## src/rtl/q2a03_bus_unit.sv

```systemverilog
// Q2A03 bus-cycle sequencer: divides G_clock into phi1/phi2 and runs one external bus cycle per CPU clock.
// Optional macro Q2A03_BUS_RDY_WR_EN: G_ready also stalls write cycles (default: only reads stall).
module q2a03_bus_unit #(
  parameter int DIVIDER    = 12,
  parameter int PHI1_TICKS = 6,
  parameter int ADDR_W     = 16,
  parameter int DATA_W     = 8
) (
  input  logic              G_clock,
  input  logic              G_reset,
  input  logic              G_ready,
  input  logic [DATA_W-1:0] G_rd_data,
  output logic [ADDR_W-1:0] G_addr,
  output logic [DATA_W-1:0] G_wr_data,
  output logic              G_rdwr,
  output logic              G_sync,
  output logic              G_phy2,
  output logic              phi1_stb,
  output logic              phi2_stb,
  input  logic              req_valid,
  input  logic              req_rdwr,
  input  logic              req_sync,
  input  logic [ADDR_W-1:0] req_addr,
  input  logic [DATA_W-1:0] req_wdata,
  output logic              req_ack,
  output logic              rsp_valid,
  output logic [DATA_W-1:0] rsp_data
);

  localparam int TICK_W = $clog2(DIVIDER);
  localparam logic [TICK_W-1:0] LAST_TICK = TICK_W'(DIVIDER - 1);
  localparam logic [TICK_W-1:0] PHI2_TICK = TICK_W'(PHI1_TICKS);

  if (DIVIDER < 2) begin : g_bad_divider
    $error("q2a03_bus_unit: DIVIDER must be at least 2");
  end
  if (PHI1_TICKS < 1 || PHI1_TICKS > DIVIDER - 1) begin : g_bad_phi1
    $error("q2a03_bus_unit: PHI1_TICKS must be in 1..DIVIDER-1");
  end

  typedef enum logic [1:0] {
    CYC_IDLE,
    CYC_READ,
    CYC_WRITE
  } cycle_e;

  cycle_e            cyc;
  logic [TICK_W-1:0] tick;
  logic              boundary;
  logic              stall;

  assign boundary = (tick == LAST_TICK);

`ifdef Q2A03_BUS_RDY_WR_EN
  assign stall = boundary & (cyc != CYC_IDLE) & ~G_ready;
`else
  assign stall = boundary & (cyc == CYC_READ) & ~G_ready;
`endif

  assign req_ack  = boundary & req_valid & ~stall;
  assign G_rdwr   = (cyc != CYC_WRITE);
  assign G_phy2   = (tick >= PHI2_TICK);
  assign phi2_stb = (tick == PHI2_TICK);
  // Gated by reset so the strobe reads 0 while reset is held even though tick sits at 0.
  assign phi1_stb = (tick == '0) & G_reset;

  // A stalled boundary leaves every bus register untouched, so the cycle simply repeats.
  always_ff @(posedge G_clock or negedge G_reset) begin
    if (!G_reset) begin
      tick      <= '0;
      cyc       <= CYC_IDLE;
      G_addr    <= '0;
      G_wr_data <= '0;
      G_sync    <= 1'b0;
      rsp_valid <= 1'b0;
      rsp_data  <= '0;
    end else begin
      tick      <= boundary ? '0 : tick + 1'b1;
      rsp_valid <= 1'b0;
      if (boundary && !stall) begin
        rsp_valid <= (cyc != CYC_IDLE);
        if (cyc == CYC_READ) begin
          rsp_data <= G_rd_data;
        end
        if (req_valid) begin
          cyc    <= req_rdwr ? CYC_READ : CYC_WRITE;
          G_addr <= req_addr;
          G_sync <= req_sync;
          if (!req_rdwr) begin
            G_wr_data <= req_wdata;
          end
        end else begin
          cyc    <= CYC_IDLE;
          G_sync <= 1'b0;
        end
      end
    end
  end

endmodule

```

## config.mk

```make
export PLATFORM = ihp-sg13g2
export DESIGN_NAME = q2a03_bus_unit
export DESIGN_NICKNAME = d
export VERILOG_FILES = /design/src/rtl/q2a03_bus_unit.sv
export SDC_FILE = /design/constraint.sdc
export NUM_CORES = 1
export LEC_CHECK = 0
export ABC_AREA = 1
export BUFFER_PORTS_ARGS = -buffer_cell sg13g2_buf_2
export CORE_MARGIN = 20
export CORE_UTILIZATION = 35
export DETAILED_ROUTE_END_ITERATION = 10
export GPL_TIMING_DRIVEN = 0
export SYNTH_ARGS = -nofsm -noshare
export SYNTH_HDL_FRONTEND = slang
export SYNTH_SLANG_ARGS = --single-unit
```

## constraint.sdc

```tcl
create_clock -name G_clock -period 2.6 [get_ports G_clock]
set_input_delay 0.39 -clock G_clock [delete_from_list [all_inputs] [get_ports G_clock]]
set_output_delay 0.39 -clock G_clock [all_outputs]
set_load 0.1 [all_outputs]
```

# After elaboration in Yosys (flattened, before gate mapping)
# Index checks and enable logic that the tools add are counted.
# op_classes
add_sub_neg	1
order_cmp	1
eq_ne	4
n_mux	5
bitwise	8
n_reduce_logical	7
# ops
op	n
AND 1 bit	5
adder 4 x 1 -> 4 bit (second input constant)	1
== test 4 x 3 -> 1 bit (second input constant)	1
== test 4 bit (second input constant)	1
>= comparator 4 x 3 -> 1 bit (second input constant)	1
zero test 4 bit	1
2-to-1 mux 2 bit	2
2-to-1 mux 4 bit	1
AND reduction 2 bit	2
inverter 1 bit	3
AND reduction 3 bit	1
== test 2 x 1 -> 1 bit (second input constant)	1
2-to-1 mux 1 bit	2
inequality test 2 bit (second input constant)	1
nonzero test 2 bit	1
logical AND 1 bit	1
zero test 1 bit	1
# totals
register_bits	40
inputBits	38
out_inout_bits	39

# Logic depth before layout (Yosys ltp)
# depth
ltp_word	6
mapped_depth	9

# Worst setup path before layout
# OpenSTA, ideal clock, no wires.
# synth_path
kind	reg2out
from	register tick[1]
to	output phi2_stb
t_arrival_ps	1515
required_ps	2210
slack_ps	695
path_stages_with_launch	3
path_buffers	0
path_cell_list	dfrbpq_1 inv_1 nor4_1
# synth_via
elab_chain_cells	1
# synth_lines
element	line_no	source
start: declaration	48	logic [TICK_W-1:0] tick;
start signal: assignment	78	tick <= boundary ? '0 : tick + 1'b1;
== test 4 x 3 -> 1 bit	63	assign phi2_stb = (tick == PHI2_TICK);
end: declaration	19	output logic phi2_stb,
# Every way passes these cells.

# Worst setup path in the final report
# layout_path
from	input G_ready
to	output req_ack
# layout_via
elab_chain_cells	4
# layout_lines
element	line_no	source
start: declaration	11	input logic G_ready,
inverter 1 bit	57	assign stall = boundary & (cyc == CYC_READ) & ~G_ready;
AND 1 bit	57	
inverter 1 bit	60	assign req_ack = boundary & req_valid & ~stall;
AND 1 bit	60	
end: declaration	25	output logic req_ack,
# Every way passes these cells.

==> flow_metrics.env <==
export IMPL_syn_area_um2=3330
export IMPL_crit_arrival_ns=1.74
export IMPL_fillers=575
export IMPL_ir_drop_mv=2.31
export IMPL_cts_resized=0
export IMPL_hold_viol_final=0
export IMPL_fmax_ghz=0.469
export IMPL_syn_area_per_cell_um2=17.8
export IMPL_path_max_fanout=8
export IMPL_drt_pass1_iterations=4
export IMPL_yosysWarningCount=1
export IMPL_area_delta_synth_final_pct=28.7
export IMPL_fin_nets=331
export IMPL_power_w=0.00145
export IMPL_place_congestion=0.522
export IMPL_path_common_cell="buf_1"
export IMPL_setup_viol=0
export IMPL_grt_start_max_net_pins=9
export IMPL_crit_family="buffers and inverters"
export IMPL_syn_nets=225
export IMPL_cts_sinks=40
export IMPL_crit_path_end_kind="output pin"
export IMPL_cts_tree="done"
export IMPL_htreeDepth=3
export IMPL_required_ns=2.21
export IMPL_overflow=0
export IMPL_placed_cell_area_um2=4150
export IMPL_grt_pass1_vias=1768
export IMPL_finalSetupTns_ns=0
export IMPL_critPathMaxStageDelay_ns=0.22
export IMPL_die_area_um2=18900
export IMPL_drv_fanout=0
export IMPL_worstSkewPairLatency_ns=0.23
export IMPL_dr_wl_metal3_mm=3.73
export IMPL_wl_mm=7.96
export IMPL_vias=1607
export IMPL_fin_crit_sh=0.820
export IMPL_die_w_um=138
export IMPL_antenna_found_initial=0
export IMPL_drc=0
export IMPL_start_util=0.363
export IMPL_critical_path_cell_chain="buf_8 -> buf_1 -> inv_2 -> nand3_1 -> buf_4 -> buf_1 -> nand3_1 -> buf_4 -> buf_8 -> buf_1 -> inv_1 -> buf_2"
export IMPL_viasPerCell=5.52
export IMPL_core_rowCount=25
export IMPL_hp_class="register to register"
export IMPL_drv_cap=0
export IMPL_worst_slew_pin_slew_ns=0.251
export IMPL_min_period_ns=2.13
export IMPL_hold_buffers=0
export IMPL_path_clk_slew_ns=0.04
export IMPL_cp_start_kind="input pin"
export IMPL_synth_cell_type_count=20
export IMPL_slew_viol_final=0
export IMPL_wl_metal2_mm=4.20
export IMPL_dpl_hpwl_mm=6.41
export IMPL_ctsLongestPathBuffers=2
export IMPL_grt_use_total=0.0597
export IMPL_status="finished clean"
export IMPL_p_per_area_nw_per_um2=339
export IMPL_drt_iter0_drc=81
export IMPL_post_cts_setup_buffer_count=0
export IMPL_core_area_um2=9160
export IMPL_design_area_um2=4280
export IMPL_io_buffers=75
export IMPL_maxSlewHeadroom=0.900
export IMPL_diodes=0
export IMPL_die_y_um=138
export IMPL_ff2ff_setup_slack_ns=1.18
export IMPL_yosysSeqAreaShare=0.589
export IMPL_cp_slowest_cell="buf_2"
export IMPL_wl_per_cell_um=27.3
export IMPL_wl_metal4_um=20
export IMPL_cts_root_buf="buf_4"
export IMPL_taps=0
export IMPL_critPathKind="input pin to output pin"
export IMPL_layout_drive_gt1_share=0.412
export IMPL_rsz0062_at_grt="no"
export IMPL_p_leak_nw=324
export IMPL_syn_inst=187
export IMPL_synth_seq_cells=40
export IMPL_ioPinCount=77
export IMPL_worst_path_buf_inv=10
export IMPL_cts_buffers=9
export IMPL_grt_pass1_wl_mm=12.1
export IMPL_utilization=0.468
export IMPL_antenna_left=0
export IMPL_fin_skew_ns=0.00439
## path summary, 6_finish.rpt
check,startpoint,to,cells after the start
max,G_ready,req_ack,12
min,rsp_data[5]$_DFFE_PN0P_,rsp_data[5]$_DFFE_PN0P_,2
max reg2reg,tick[1]$_DFF_PN0_,G_addr[14]$_DFFE_PN0P_,10
min reg2reg,rsp_data[5]$_DFFE_PN0P_,rsp_data[5]$_DFFE_PN0P_,2
max in group asynchronous,G_reset,G_wr_data[5]$_DFFE_PN0P_,3
min in group asynchronous,G_reset,tick[1]$_DFF_PN0_,2
## registers in the layout, summed over array words and instances (netlist names)
signal	cells
rsp_valid	1
G_sync	1
cyc	2
G_addr	16
G_wr_data	8
tick	4
rsp_data	8
## worst register-to-register path: stages, from the launching register on
cell and delay [ns]:
dfrbpq_1 0.25, nand2_2 0.12, nor2_2 0.09, buf_8 0.08
buf_1 0.15, nand3_1 0.10, buf_4 0.12, buf_8 0.09
buf_1 0.18, nand2_2 0.07, nand2_2 0.05
## routing by layer
| layer | global-route usage | part of all wire |
|---|---|---|
| Metal4 | 0 | 0.0025 |
| Metal5 | 0 | 0 |
| Metal3 | 0.0963 | 0.47 |
| Metal2 | 0.149 | 0.53 |
## stage by stage
stage | cells | hold WS, ns | setup WS [ns]
after CTS | 291 | 0.290 | 0.446
after global routing | 291 | 0.302 | 0.317
final | 291 | 0.287 | 0.468
after floorplan | 187 | 0.278 | 0.695
after global placement | 262 | 0.275 | 0.896
after detailed placement | 282 | 0.277 | 0.450
## cell usage in the layout, fill, tap and decap left out, drive strengths merged
cell type / count
a21oi: 3
nand4: 32
o21ai: 3
nand3: 4
dfrbpq: 40
nor4: 1
buf: 118
xor2: 1
inv: 8
nor2b: 1
a21o: 1
nor3: 2
nand2: 73
nor2: 4
## logic make-up after synthesis
kind of cell,after synthesis,synth area share
AO/OA/AOI/OAI,7,0.0202
XOR/XNOR,1,0.00436
buffers and inverters,22,0.0676
flip-flops,40,0.589
AND/OR/NAND/NOR,117,0.319
## power breakdown
group / internal (W) / switching (W)
clock: 0.000127 / 0.000136
combinational: 0.0000649 / 0.000221
sequential: 0.000885 / 0.0000168
## cell type report
| cell class | count | area (µm²) | share of cell area |
|---|---|---|---|
| inverter | 8 | 47.2 | 0.0110 |
| sequential | 40 | 1960 | 0.457 |
| buffer | 14 | 178 | 0.0415 |
| clock buffer | 9 | 131 | 0.0305 |
| multi-input combinational | 125 | 1140 | 0.267 |
| timing repair buffer | 95 | 826 | 0.193 |
## Yosys cell counts
library cell,number,area (µm²)
a21o_1,1,12.7
a21oi_1,3,27.2
buf_1,2,14.5
buf_2,7,63.5
buf_4,2,29.0
buf_8,3,70.8
dfrbpq_1,40,1960
inv_1,6,32.7
inv_2,2,14.5
nand2_1,54,392
nand2_2,19,207
nand3_1,4,36.3
nand4_1,32,348
nor2_1,2,14.5
nor2_2,2,21.8
nor2b_2,1,12.7
nor3_1,2,18.1
nor4_1,1,10.9
o21ai_1,3,27.2
xor2_1,1,14.5
Power figures use the tool's default switching activity.
